===== src/rtl/fifo_sample_reader.sv =====
// Drains the sample FIFO at a programmable rate and hands each word downstream
// over valid/ready, counting sample slots that could not be served.
module fifo_sample_reader #(
  parameter int DATA_WIDTH = 16,
  parameter int DIV_WIDTH  = 16,
  parameter int CNT_WIDTH  = 8
) (
  input  logic                  clk,
  input  logic                  rst,
  input  logic                  en_i,
  input  logic [DIV_WIDTH-1:0]  div_i,
  input  logic                  empty_i,
  output logic                  rd_en_o,
  input  logic [DATA_WIDTH-1:0] fifo_data_i,
  output logic [DATA_WIDTH-1:0] data_o,
  output logic                  valid_o,
  input  logic                  ready_i,
  input  logic                  clr_i,
  output logic                  underrun_o,
  output logic [CNT_WIDTH-1:0]  miss_cnt_o
);

  localparam logic [1:0] ST_IDLE = 2'd0;
  localparam logic [1:0] ST_READ = 2'd1;
  localparam logic [1:0] ST_LOAD = 2'd2;
  localparam logic [1:0] ST_OUT  = 2'd3;

  localparam logic [DIV_WIDTH-1:0] DIV_ONE = DIV_WIDTH'(1);
  localparam logic [CNT_WIDTH-1:0] CNT_ONE = CNT_WIDTH'(1);

  logic [DIV_WIDTH-1:0]         cnt_q, cnt_d;
  logic [1:0]                   state_q, state_d;
  logic                         rd_en_q, rd_en_d;
  logic                         valid_q, valid_d;
  logic signed [DATA_WIDTH-1:0] data_q, data_d;
  logic                         underrun_q, underrun_d;
  logic [CNT_WIDTH-1:0]         miss_cnt_q, miss_cnt_d;
  logic                         tick;
  logic                         miss;

  // Miss counter sticks at all-ones instead of wrapping.
  function automatic logic [CNT_WIDTH-1:0] sat_inc(input logic [CNT_WIDTH-1:0] v);
    if (&v) return v;
    return v + CNT_ONE;
  endfunction

  always_comb begin
    tick = en_i && (cnt_q == div_i);

    cnt_d = cnt_q;
    if (!en_i || tick) cnt_d = '0;
    else               cnt_d = cnt_q + DIV_ONE;

    state_d = state_q;
    case (state_q)
      ST_IDLE: if (tick && !empty_i) state_d = ST_READ;
      ST_READ: state_d = ST_LOAD;
      ST_LOAD: state_d = ST_OUT;
      ST_OUT:  if (ready_i) state_d = ST_IDLE;
      default: state_d = ST_IDLE;
    endcase

    // A tick is lost if a transfer is still in flight or there is nothing to read.
    miss = tick && ((state_q != ST_IDLE) || empty_i);

    rd_en_d = (state_d == ST_READ);
    valid_d = (state_d == ST_OUT);

    data_d = data_q;
    if (state_q == ST_LOAD) data_d = fifo_data_i;

    underrun_d = underrun_q;
    miss_cnt_d = miss_cnt_q;
    if (clr_i) begin
      underrun_d = miss;
      miss_cnt_d = miss ? CNT_ONE : '0;
    end else if (miss) begin
      underrun_d = 1'b1;
      miss_cnt_d = sat_inc(miss_cnt_q);
    end
  end

  always_ff @(posedge clk or negedge rst) begin
    if (!rst) begin
      cnt_q      <= '0;
      state_q    <= ST_IDLE;
      rd_en_q    <= 1'b0;
      valid_q    <= 1'b0;
      data_q     <= '0;
      underrun_q <= 1'b0;
      miss_cnt_q <= '0;
    end else begin
      cnt_q      <= cnt_d;
      state_q    <= state_d;
      rd_en_q    <= rd_en_d;
      valid_q    <= valid_d;
      data_q     <= data_d;
      underrun_q <= underrun_d;
      miss_cnt_q <= miss_cnt_d;
    end
  end

  assign rd_en_o    = rd_en_q;
  assign valid_o    = valid_q;
  assign data_o     = data_q;
  assign underrun_o = underrun_q;
  assign miss_cnt_o = miss_cnt_q;

endmodule


===== config.mk =====
export PLATFORM = ihp-sg13g2
export DESIGN_NAME = fifo_sample_reader
export DESIGN_NICKNAME = d
export VERILOG_FILES = /design/src/rtl/fifo_sample_reader.sv
export SDC_FILE = /design/constraint.sdc
export NUM_CORES = 1
export LEC_CHECK = 0
export BUFFER_PORTS_ARGS = -buffer_cell sg13g2_buf_2
export CAP_MARGIN = 10
export CORE_ASPECT_RATIO = 0.6
export CORE_UTILIZATION = 53
export CTS_CLUSTER_DIAMETER = 200
export DETAILED_ROUTE_END_ITERATION = 7
export GPL_TIMING_DRIVEN = 0
export HOLD_SLACK_MARGIN = 0.12
export PLACE_DENSITY = 0.81
export SLEW_MARGIN = 10
export SYNTH_ARGS = -nofsm -noshare
export SYNTH_HDL_FRONTEND = slang
export SYNTH_SLANG_ARGS = --single-unit

===== constraint.sdc =====
create_clock -name clk -period 1.8 [get_ports clk]
set_clock_uncertainty 0.15 [all_clocks]
set_input_delay 0.27 -clock clk [delete_from_list [all_inputs] [get_ports clk]]
set_output_delay 0.27 -clock clk [all_outputs]
set_load 0.01 [all_outputs]

==> parameters.txt, run 1 <==
Parameter                              Value

Die
  CORE AREA ... 7220 um2
  Number of placed I/O pins ... 65
  Vertical die dimension ... 103 um
  Number of standard-cell rows in the floorplan ... 17
  Tap cells ... 0
  Die Span X ... 148 um
  Die footprint ... 15200 um2
  Initial core utilization ... 56.0%

Clocking
  Root Buffer Master ... buf_4
  Clock transition at the registers of the reported paths ... 0.05 ns
  Number of buffers inserted during clock tree synthesis ... 9
  Worst-skew pair later-pin latency ... 0.23 ns
  Clk sink count ... 45
  Clock tree from TritonCTS ... built
  Count of buffers added by post-CTS timing repair for setup ... 0
  Max Root-Sink Buffers ... 2
  H-Tree Level Count ... 3

Timing
  Slew of the pin with the lowest slew margin ... 0.307 ns
  Maximum operating frequency ... 600 MHz
  Pins over their fanout limit ... 0
  Final-report hold violation count ... 0
  Count of final max-slew check failures ... 0
  Setup repair after global routing missed its margin ... false
  # setup viols final ... 0
  Headroom to the max-slew limit ... 87.7%
  Shortest clock period the worst path allows after layout ... 1.67 ns
  Post-route fraction of the period consumed by the critical path ... 92.5%
  Setup TNS ... 0 ns
  Final setup slack of the worst path ... 0.134 ns
  Hold slack final ... 0.167 ns

Drt
  Average routed wire per standard cell ... 27.3 um
  Detailed Route WL ... 8.27 mm
  Number of search-and-repair iterations in the first detailed-routing pass ... 4
  Via density per instance ... 5.65
  Post-route antenna net violation count ... 0
  Total DRC errors in the routed layout ... 0
  Number of vias after detailed routing ... 1713
  Initial detailed-routing violation count ... 83

Global routing
  Metal2 track demand over resource ... 19.5%
  Antenna violations before repair ... 0
  Vias in the first global route ... 1877
  Global-route wire length before repair ... 13.1 mm
  Overflow after GRT ... 0
  Largest net degree at the start of global routing ... 9
  Busiest layer in global routing ... Metal2
  Metal4 track utilization from global routing ... 0.152%
  All-Layer GR Usage ... 7.88%
  Fraction of Metal3 tracks used by global routing ... 12.7%

Place
  Number of placed instances, taps included ... 273
  Port Buffers ... 64
  Final weighted congestion in routability-driven placement ... 0.467
  HPWL reported at the end of detailed placement ... 5.81 mm
  Post-placement setup slack ... -0.0571 ns

Critical path
  Data required time at the worst endpoint ... 1.77 ns
  Crit Path Max Fanout ... 8
  Endpoint type of the worst setup path ... flip-flop
  Cell with the largest stage delay on the worst path ... dfrbpq_1
  Crit Path Class ... reg -> reg
  Cells traversed along the worst timing path ... xnor2_1, nand4_1, or4_1, buf_4, buf_1, nor4_1, mux2_1
  Signal arrival time at the worst endpoint ... 1.64 ns
  Crit path max-delay family ... simple AND/OR/NAND/NOR gates
  Worst Path Buf+Inv ... 2
  Launching element type of the critical path ... flip-flop
  Logic depth of the worst register-to-register path ... 7
  Path length in cells of the critical path ... 7
  Delay contributed by the slowest stage of the critical path ... 0.27 ns

Pwr
  VDD IR-drop max ... 0.00836 V
  P per Cell Area ... 534 nW/um2
  Leakage Power ... 168 nW
  Overall power consumption ... 0.00275 W

Cells and area
  Net count of the finished layout ... 340
  Fraction of final layout cells sized beyond drive strength 1 ... 31.4%
  Post-route non-filler standard cell count ... 303
  Antenna diodes ... 0
  FILL cells ... 305
  Area growth syn-to-layout ... 27.5%

Synthesis
  Share of the synthesized area in the top cell type ... 54.5%
  Post-Syn Instances ... 197
  Most used flip-flop cell after synthesis ... dfrbpq_1
  Top post-synthesis cells by count ... dfrbpq_1, mux2_1, xnor2_1
  Syn_nets ... 235
  Avg Cell Area, Syn ... 20.5 um2
  Seq/Total Area, Yosys ... 54.5%
  Synthesis-stage register bit count ... 45
  Cell types occupying the most area after synthesis ... dfrbpq_1, mux2_1, xnor2_1
  Netlist cell types ... 28
  Cell area after technology mapping ... 4040 um2
  Count leader, synth ... dfrbpq_1
  Synth warnings ... 1
  Largest area contributor in the synthesized netlist ... dfrbpq_1

Worst hold path
  Hold Path Stages ... 2
  Type of the most critical hold path ... reg -> reg

Flow run
  # Max-Cap Violations ... 0

Outcome
  Status ... complete, no violations
==> per-stage QoR <==
step	util, %	cell area (um2)
2_1_floorplan	-	4040
3_5_place_dp	65.3	4710
6_report	71.4	5150
5_1_grt	71.4	5150
4_1_cts	71.4	5150
3_3_place_gp	64.1	4620
==> area by class of cell <==
cell class / instances / area (um2) / area share, %
sequential: 45 / 2200 / 42.8
buffer: 6 / 96.2 / 1.87
inverter: 6 / 32.7 / 0.634
clock buffer: 9 / 131 / 2.54
clock inverter: 3 / 16.3 / 0.317
timing repair buffer: 94 / 963 / 18.7
multi-input combinational: 140 / 1710 / 33.2
==> metal layers <==
metal | vias to the layer above | wire length [um]
Metal3 | 16 | 3830
Metal4 | 0 | 97
Metal5 | - | 0
Metal1 | 925 | -
Metal2 | 772 | 4350
==> flip-flops by register name, indices dropped and copies added, names as in the netlist <==
name        cells
valid_o         1
underrun_o      1
miss_cnt_o      8
state_q         2
data_o         16
rd_en_o         1
cnt_q          16
==> kinds of logic after synthesis <==
logic type,share of synthesized area [%]
buffers and inverters,3.19
DFF,54.5
muxes,9.87
xor gates and xnor gates,10.8
AOI/OAI and AO/OA,1.89
and+or+nand+nor,19.7
==> final timing paths <==
check / startpoint / slack [ns] / end
max: cnt_q[0]$_DFF_PN0_ / 0.13 / miss_cnt_o[1]$_DFFE_PN0P_
min: miss_cnt_o[3]$_DFFE_PN0P_ / 0.17 / miss_cnt_o[3]$_DFFE_PN0P_
max reg2reg: cnt_q[0]$_DFF_PN0_ / 0.13 / miss_cnt_o[1]$_DFFE_PN0P_
min reg2reg: miss_cnt_o[3]$_DFFE_PN0P_ / 0.17 / miss_cnt_o[3]$_DFFE_PN0P_
max in group asynchronous: rst / 0.68 / cnt_q[13]$_DFF_PN0_
min in group asynchronous: rst / 0.25 / miss_cnt_o[7]$_DFFE_PN0P_
==> timing repair <==
item | CTS | global route
gates resized for setup | 0 | 1
hold endpoints to repair | 18 | 0
hold buffers | 18 | 0
endpoints found under the setup margin | 0 | 8
==> power by group <==
part,internal (W),switching [W]
Combinational,0.000347,0.000257
Clock,0.000189,0.000226
Sequential,0.00165,0.0000849
==> tightest hold or removal path: cells and delay by family (launching register included) <==
| kind | cells | cell delay [ns] |
|---|---|---|
| AO/OA/AOI/OAI | 1 | 0.05 |
| flip-flops | 1 | 0.19 |
| AND/OR/NAND/NOR | 1 | 0.04 |
==> placed cells by master, fill, tap and decap left out, types with 2 or more instances in the layout <==
cell / Yosys / routed
dfrbpq_1: 45 / 45
xor2_1: 11 / 11
mux2_1: 22 / 22
nor4_2: 4 / 4
or4_2: 2 / 2
nor4_1: 3 / 3
nor2_1: 14 / 14
buf_1: 3 / 14
nand2_1: 11 / 11
buf_2: 0 / 65
o21ai_1: 3 / 3
xnor2_1: 19 / 19
inv_1: 6 / 9
nand4_1: 7 / 7
nor2b_1: 6 / 6
nor2_2: 10 / 10
dlygate4sd3_1: 0 / 18
nand3_1: 8 / 8
buf_4: 2 / 11
nor3_1: 5 / 5
a21oi_1: 4 / 4
nand2b_1: 4 / 4
No activity file was read; power rests on OpenSTA's default activity.
==> inputs of run 2 (changes only) <==
--- a/config.mk
+++ b/config.mk
@@ -8,12 +8,13 @@
 export BUFFER_PORTS_ARGS = -buffer_cell sg13g2_buf_2
 export CAP_MARGIN = 10
 export CORE_ASPECT_RATIO = 0.6
-export CORE_UTILIZATION = 53
+export CORE_UTILIZATION = 54
+export CTS_BUF_LIST = sg13g2_buf_8
 export CTS_CLUSTER_DIAMETER = 200
 export DETAILED_ROUTE_END_ITERATION = 7
 export GPL_TIMING_DRIVEN = 0
 export HOLD_SLACK_MARGIN = 0.12
-export PLACE_DENSITY = 0.81
+export PLACE_DENSITY = 0.83
 export SLEW_MARGIN = 10
 export SYNTH_ARGS = -nofsm -noshare
 export SYNTH_HDL_FRONTEND = slang
==> run 2 against run 1 <==
Flip-flop and latch count is the same. Largest power group unchanged. Combinational power shrank 7.5%. Clock power grew 48%. First-iteration DRC count shrank 41%.
==> parameters.txt, run 2 (synthesized netlist as in run 1, its figures left out) <==
Parameter                              Value

Place
  Port Buffers ... 64 (unchanged)
  Post-placement setup slack ... -0.0549 ns (was -0.0571 ns)
  Cell Area, Placed ... 4710 um2 (unchanged)
  Final weighted congestion in routability-driven placement ... 0.475 (was 0.467)
  Number of placed instances, taps included ... 273 (unchanged)
  HPWL reported at the end of detailed placement ... 5.82 mm (was 5.81 mm)

Pwr
  Part of the total power dissipated in combinational logic ... 19.3% (was 22.0%)
  Leakage Power ... 170 nW (was 168 nW)
  Power Internal ... 0.00235 W (was 0.00218 W)
  Switch Pwr ... 0.000551 W (was 0.000568 W)
  Share of total power in sequential cells ... 59.5% (was 63.0%)
  P per Cell Area ... 586 nW/um2 (was 534 nW/um2)
  VDD IR-drop max ... 0.0109 V (was 0.00836 V)
  Fraction of power spent switching nets ... 19.0% (was 20.6%)
  Portion of total power attributed to the clock network ... 21.2% (was 15.1%)

Timing
  Final-report hold violation count ... 0 (unchanged)
  Setup repair after global routing missed its margin ... false (unchanged)
  Post-route fraction of the period consumed by the critical path ... 93.6% (was 92.5%)
  Pins over their fanout limit ... 0 (unchanged)
  Shortest clock period the worst path allows after layout ... 1.68 ns (was 1.67 ns)
  Count of final max-slew check failures ... 0 (unchanged)
  # setup viols final ... 0 (unchanged)
  Final setup slack of the worst path ... 0.116 ns (was 0.134 ns)
  Slew of the pin with the lowest slew margin ... 0.295 ns (was 0.307 ns)
  Maximum operating frequency ... 594 MHz (was 600 MHz)
  Headroom to the max-slew limit ... 88.2% (was 87.7%)
  Setup TNS ... 0 ns (unchanged)

Critical path
  Logic depth of the worst register-to-register path ... 9 (was 7)
  Signal arrival time at the worst endpoint ... 1.59 ns (was 1.64 ns)
  Cells traversed along the worst timing path ... xor2_1, nor4_2, nand2_2, buf_1, o21ai_1, buf_4, buf_16, buf_2, nor2_2 (was xnor2_1, nand4_1, or4_1, buf_4, buf_1, nor4_1, mux2_1)
  Delay contributed by the slowest stage of the critical path ... 0.23 ns (was 0.27 ns)
  Endpoint type of the worst setup path ... flip-flop (unchanged)
  Worst Path Buf+Inv ... 4 (was 2)
  Data required time at the worst endpoint ... 1.70 ns (was 1.77 ns)
  Crit path max-delay family ... buffers and inverters (was simple AND/OR/NAND/NOR gates)
  Launching element type of the critical path ... flip-flop (unchanged)
  Path length in cells of the critical path ... 9 (was 7)
  Crit Path Max Fanout ... 8 (unchanged)
  Cell with the largest stage delay on the worst path ... dfrbpq_1 (unchanged)
  Crit Path Class ... reg -> reg (unchanged)

Cells and area
  Post-route non-filler standard cell count ... 285 (was 303)
  Post-route cell area ... 4950 um2 (was 5150 um2)
  Most used cells in the layout excluding fill and tap cells ... buf_2, dfrbpq_1, mux2_1 (unchanged)
  Antenna diodes ... 0 (unchanged)
  Fraction of final layout cells sized beyond drive strength 1 ... 33.7% (was 31.4%)
  Area growth syn-to-layout ... 22.5% (was 27.5%)
  Net count of the finished layout ... 322 (was 340)
  FILL cells ... 336 (was 305)
  Leading cell type in the layout, fill and taps excluded ... buf_2 (unchanged)

Die
  Vertical die dimension ... 102 um (was 103 um)
  Tap cells ... 0 (unchanged)
  Number of standard-cell rows in the floorplan ... 17 (unchanged)
  Number of placed I/O pins ... 65 (unchanged)
  Initial core utilization ... 56.5% (was 56.0%)
  Die Span X ... 147 um (was 148 um)
  Die footprint ... 15000 um2 (was 15200 um2)
  CORE AREA ... 7160 um2 (was 7220 um2)

Clocking
  Max Root-Sink Buffers ... 2 (unchanged)
  Worst-skew pair later-pin latency ... 0.17 ns (was 0.23 ns)
  Hold-fix buffers, CTS ... 0 (was 18)
  Clock transition at the registers of the reported paths ... 0.03 ns (was 0.05 ns)
  Number of buffers inserted during clock tree synthesis ... 9 (unchanged)
  Count of buffers added by post-CTS timing repair for setup ... 0 (unchanged)
  Root Buffer Master ... buf_8 (was buf_4)
  Clk sink count ... 45 (unchanged)
  Clock tree from TritonCTS ... built (unchanged)
  Number of gates resized after CTS ... 0 (unchanged)
  H-Tree Level Count ... 3 (unchanged)

Global routing
  Global-route wire length before repair ... 11.3 mm (was 13.1 mm)
  Overflow after GRT ... 0 (unchanged)
  Largest net degree at the start of global routing ... 9 (unchanged)
  Vias in the first global route ... 1721 (was 1877)
  Antenna violations before repair ... 0 (unchanged)
  All-Layer GR Usage ... 6.75% (was 7.88%)

Drt
  Metal2 routed wirelength after detailed routing ... 3.48 mm (was 4.35 mm)
  Metal4 routed WL ... 97 um (unchanged)
  Initial detailed-routing violation count ... 49 (was 83)
  Detailed Route WL ... 7.20 mm (was 8.27 mm)
  Number of search-and-repair iterations in the first detailed-routing pass ... 4 (unchanged)
  Average routed wire per standard cell ... 25.3 um (was 27.3 um)
  Post-route antenna net violation count ... 0 (unchanged)
  Metal3 WL ... 3.62 mm (was 3.83 mm)
  Number of vias after detailed routing ... 1637 (was 1713)
  Total DRC errors in the routed layout ... 0 (unchanged)
  Via density per instance ... 5.74 (was 5.65)

Worst hold path
  Hold Path Stages ... 2 (unchanged)
  Type of the most critical hold path ... in -> reg (was reg -> reg)

Flow run
  # Max-Cap Violations ... 0 (unchanged)

Outcome
  Status ... complete, no violations (unchanged)
[run 2: cell types whose count changed in the layout (fill, tap and decap cells not counted)]
cell,delta
dlygate4sd3_1,-18
buf_4,-9
buf_8,+9
nor4_1,-1
nor4_2,+1
[run 2: worst paths after layout]
path / startpoint / endpoint / slack (ns)
max: cnt_q[10]$_DFF_PN0_ / cnt_q[9]$_DFF_PN0_ / 0.12
min: fifo_data_i[4] / data_o[4]$_DFFE_PN0P_ / 0.14
max reg2reg: cnt_q[10]$_DFF_PN0_ / cnt_q[9]$_DFF_PN0_ / 0.12
min reg2reg: data_o[13]$_DFFE_PN0P_ / data_o[13]$_DFFE_PN0P_ / 0.17
max in group asynchronous: rst / data_o[8]$_DFFE_PN0P_ / 0.74
min in group asynchronous: rst / cnt_q[2]$_DFF_PN0_ / 0.47
[run 2: worst reg2reg max path: cells and delay by family, from the launching register on]
kind / cells / stage delay, ns
flip-flops: 1 / 0.23
AND/OR/NAND/NOR: 3 / 0.38
buffers and inverters: 4 / 0.55
AO/OA/AOI/OAI: 1 / 0.13
XOR/XNOR: 1 / 0.13
[run 2: final cells by class]
| type | count | area [um2] | share of cell area [%] |
|---|---|---|---|
| timing repair buffer | 76 | 670 | 13.5 |
| sequential | 45 | 2200 | 44.5 |
| inverter | 6 | 32.7 | 0.660 |
| clock buffer | 9 | 212 | 4.29 |
| multi-input combinational | 140 | 1720 | 34.7 |
| buffer | 6 | 96.2 | 1.94 |
| clock inverter | 3 | 16.3 | 0.330 |
[run 2: per-layer routing]
layer | share of wire (%) | global-route usage (%)
Metal2 | 48 | 15.3
Metal3 | 50 | 12.1
Metal4 | 1.3 | 0
Metal5 | 0 | 0
[run 2: metrics by stage]
step | utilization, % | hold WS, ns | power [W]
2_1_floorplan | - | 0.150 | 0.00204
3_3_place_gp | 64.6 | 0.159 | 0.00228
3_5_place_dp | 65.8 | 0.160 | 0.00230
4_1_cts | 69.0 | 0.131 | 0.00292
5_1_grt | 69.2 | 0.133 | 0.00302
6_report | 69.2 | 0.138 | 0.00290
[run 2: power by group through the flow]
stage / Combinational, W / Sequential (W) / Clock [W]
CTS: 0.000569 / 0.00173 / 0.000629
finish: 0.000559 / 0.00173 / 0.000615
global route: 0.000608 / 0.00175 / 0.000664
floorplan: 0.000275 / 0.00177 / 0
detailed placement: 0.000563 / 0.00174 / 0
global placement: 0.000550 / 0.00173 / 0
==> inputs of run 3 (changes only) <==
--- a/config.mk
+++ b/config.mk
@@ -8,13 +8,12 @@
 export BUFFER_PORTS_ARGS = -buffer_cell sg13g2_buf_2
 export CAP_MARGIN = 10
 export CORE_ASPECT_RATIO = 0.6
-export CORE_UTILIZATION = 54
+export CORE_UTILIZATION = 30
 export CTS_BUF_LIST = sg13g2_buf_8
 export CTS_CLUSTER_DIAMETER = 200
 export DETAILED_ROUTE_END_ITERATION = 7
 export GPL_TIMING_DRIVEN = 0
 export HOLD_SLACK_MARGIN = 0.12
-export PLACE_DENSITY = 0.83
 export SLEW_MARGIN = 10
 export SYNTH_ARGS = -nofsm -noshare
 export SYNTH_HDL_FRONTEND = slang
==> run 3 against run 2 <==
Sequential share of layout area fell by 0.065 points. Worst setup slack improved by 0.039 ns. Cell area rose by 0.15%. Sequential power barely moved. Total power barely moved. Maximum frequency rose by 2.4%. Cell count rose by 0.70%. Core utilization fell by 31 points. Clock-buffer cell count did not move. Die area rose by 54%. Critical path type unchanged. Critical endpoint unchanged. Largest power group unchanged. Highest routed layer unchanged.
==> parameters.txt, run 3 (synthesized netlist as in run 1, its figures left out) <==
Parameter                              Value

Outcome
  Status ... complete, no violations (unchanged)

Worst hold path
  Hold Path Stages ... 2 (unchanged)
  Hold Startpoint ... fifo_data_i[12] (was fifo_data_i[4])
  Type of the most critical hold path ... in -> reg (unchanged)

Clocking
  Hold-fix buffers, CTS ... 0 (unchanged)
  H-Tree Level Count ... 3 (unchanged)
  Clock transition at the registers of the reported paths ... 0.03 ns (about the same)
  Clock tree from TritonCTS ... built (unchanged)
  Worst-skew pair later-pin latency ... 0.17 ns (about the same)
  Root Buffer Master ... buf_8 (unchanged)
  Max Root-Sink Buffers ... 2 (unchanged)
  Number of buffers inserted during clock tree synthesis ... 9 (unchanged)
  Clk sink count ... 45 (unchanged)

Global routing
  Overflow after GRT ... 0 (unchanged)
  Largest net degree at the start of global routing ... 9 (unchanged)
  Antenna violations before repair ... 0 (unchanged)
  All-Layer GR Usage ... 4.62% (was 6.75%)
  Vias in the first global route ... 1832 (was 1721)
  Global-route wire length before repair ... 11.8 mm (was 11.3 mm)

Timing
  Final-report hold violation count ... 0 (unchanged)
  Final setup slack of the worst path ... 0.155 ns (was 0.116 ns)
  Slew of the pin with the lowest slew margin ... 0.295 ns (about the same)
  Pins over their fanout limit ... 0 (unchanged)
  # setup viols final ... 0 (unchanged)
  Maximum operating frequency ... 608 MHz (was 594 MHz)
  Setup repair after global routing missed its margin ... false (unchanged)
  Post-route fraction of the period consumed by the critical path ... 91.4% (was 93.6%)
  Count of final max-slew check failures ... 0 (unchanged)
  Headroom to the max-slew limit ... 88.2% (about the same)
  Shortest clock period the worst path allows after layout ... 1.64 ns (was 1.68 ns)

Critical path
  Logic depth of the worst register-to-register path ... 10 (was 9)
  R2r startpoint ... cnt_q[1]$_DFF_PN0_ (was cnt_q[10]$_DFF_PN0_)
  Data required time at the worst endpoint ... 1.71 ns (was 1.70 ns)
  Endpoint type of the worst setup path ... flip-flop (unchanged)
  Crit Path Class ... reg -> reg (unchanged)
  CP Launch Point ... cnt_q[1]$_DFF_PN0_ (was cnt_q[10]$_DFF_PN0_)
  Crit Path Max Fanout ... 8 (unchanged)
  Signal arrival time at the worst endpoint ... 1.55 ns (was 1.59 ns)
  Launching element type of the critical path ... flip-flop (unchanged)

Cells and area
  Flip-flop and latch area ... 2200 um2 (unchanged)
  Area growth syn-to-layout ... 22.7% (was 22.5%)
  Fraction of final layout cells sized beyond drive strength 1 ... 33.8% (was 33.7%)
  Area of the multi-input gates ... 1710 um2 (was 1720 um2)
  Post-route cell area ... 4960 um2 (was 4950 um2)
  Antenna diodes ... 0 (unchanged)
  Most used cells in the layout excluding fill and tap cells ... buf_2, dfrbpq_1, mux2_1 (unchanged)
  FILL cells ... 808 (was 336)
  Fin util ... 38.2% (was 69.2%)
  Leading cell type in the layout, fill and taps excluded ... buf_2 (unchanged)
  Net count of the finished layout ... 324 (was 322)
  Post-route non-filler standard cell count ... 287 (was 285)

Pwr
  Leakage Power ... 529 nW (was 170 nW)
  VDD IR-drop max ... 0.00541 V (was 0.0109 V)
  P per Cell Area ... 586 nW/um2 (about the same)
  Overall power consumption ... 0.00290 W (about the same)

Place
  Final weighted congestion in routability-driven placement ... 0.482 (was 0.475)
  Port Buffers ... 64 (unchanged)
  Post-placement setup slack ... -0.134 ns (was -0.0549 ns)
  Cell Area, Placed ... 4710 um2 (unchanged)
  HPWL reported at the end of detailed placement ... 6.35 mm (was 5.82 mm)
  Number of placed instances, taps included ... 273 (unchanged)

Drt
  Initial detailed-routing violation count ... 41 (was 49)
  Average routed wire per standard cell ... 27.2 um (was 25.3 um)
  Number of search-and-repair iterations in the first detailed-routing pass ... 4 (unchanged)
  Post-route antenna net violation count ... 0 (unchanged)
  Via density per instance ... 5.53 (was 5.74)
  Detailed Route WL ... 7.80 mm (was 7.20 mm)
  Number of vias after detailed routing ... 1587 (was 1637)
  Total DRC errors in the routed layout ... 0 (unchanged)

Flow run
  # Max-Cap Violations ... 0 (unchanged)

Die
  Vertical die dimension ... 125 um (was 102 um)
  Number of placed I/O pins ... 65 (unchanged)
  Die footprint ... 23100 um2 (was 15000 um2)
  Initial core utilization ... 31.1% (was 56.5%)
  Die Span X ... 185 um (was 147 um)
  CORE AREA ... 13000 um2 (was 7160 um2)
  Tap cells ... 0 (unchanged)
  Number of standard-cell rows in the floorplan ... 23 (was 17)
## run 3: changes by cell type in the layout (fill, tap and decap cells not counted), sizes merged
cell / before / now
buf: 91 / 93
## run 3: what timing repair did
action                     CTS  global route
gates resized for setup      1             1
setup buffers                0             2
pin swaps                    0             1
setup endpoints to repair    8             8
## run 3: cell type report
| cell class | count | share of cell area (%) |
|---|---|---|
| Buffer | 6 | 1.94 |
| Clock inverter | 3 | 0.329 |
| Inverter | 6 | 0.659 |
| Timing Repair Buffer | 78 | 13.9 |
| Multi-Input combinational cell | 140 | 34.5 |
| Sequential cell | 45 | 44.5 |
| Clock buffer | 9 | 4.28 |
## run 3: worst max-delay path, stage by stage, from the launching register on
cell,delay (ns)
dfrbpq_1,0.23
xor2_1,0.13
nor4_2,0.15
buf_2,0.12
nand2_2,0.07
buf_2,0.14
o21ai_1,0.11
buf_4,0.14
buf_16,0.08
buf_2,0.15
nor2_2,0.06
## run 3: path summary, 6_finish.rpt
path | slack, ns | endpoint
worst max-delay path | 0.16 | cnt_q[9]$_DFF_PN0_
worst min-delay path | 0.14 | data_o[12]$_DFFE_PN0P_
worst max register to register | 0.16 | cnt_q[9]$_DFF_PN0_
worst min register to register | 0.17 | data_o[12]$_DFFE_PN0P_
max in group asynchronous | 0.65 | data_o[4]$_DFFE_PN0P_
min in group asynchronous | 0.30 | miss_cnt_o[7]$_DFFE_PN0P_
## run 3: power by group
part / switching, W / internal, W
logic: 0.000224 / 0.000326
clock network: 0.000252 / 0.000372
registers: 0.0000753 / 0.00165
## run 3: per-layer routing
metal | global-route usage, % | wire (um) | vias up
Metal1 | - | - | 892
Metal2 | 9.61 | 3850 | 693
Metal3 | 8.86 | 3940 | 2
Metal4 | 0 | 4 | 0
Metal5 | 0 | 0 | -
## run 3: through the flow
stage	hold WS, ns	TNS, ns
3_5_place_dp	0.160	-1.02
2_1_floorplan	0.150	0
4_1_cts	0.122	0
6_report	0.136	0
5_1_grt	0.120	0
3_3_place_gp	0.158	0
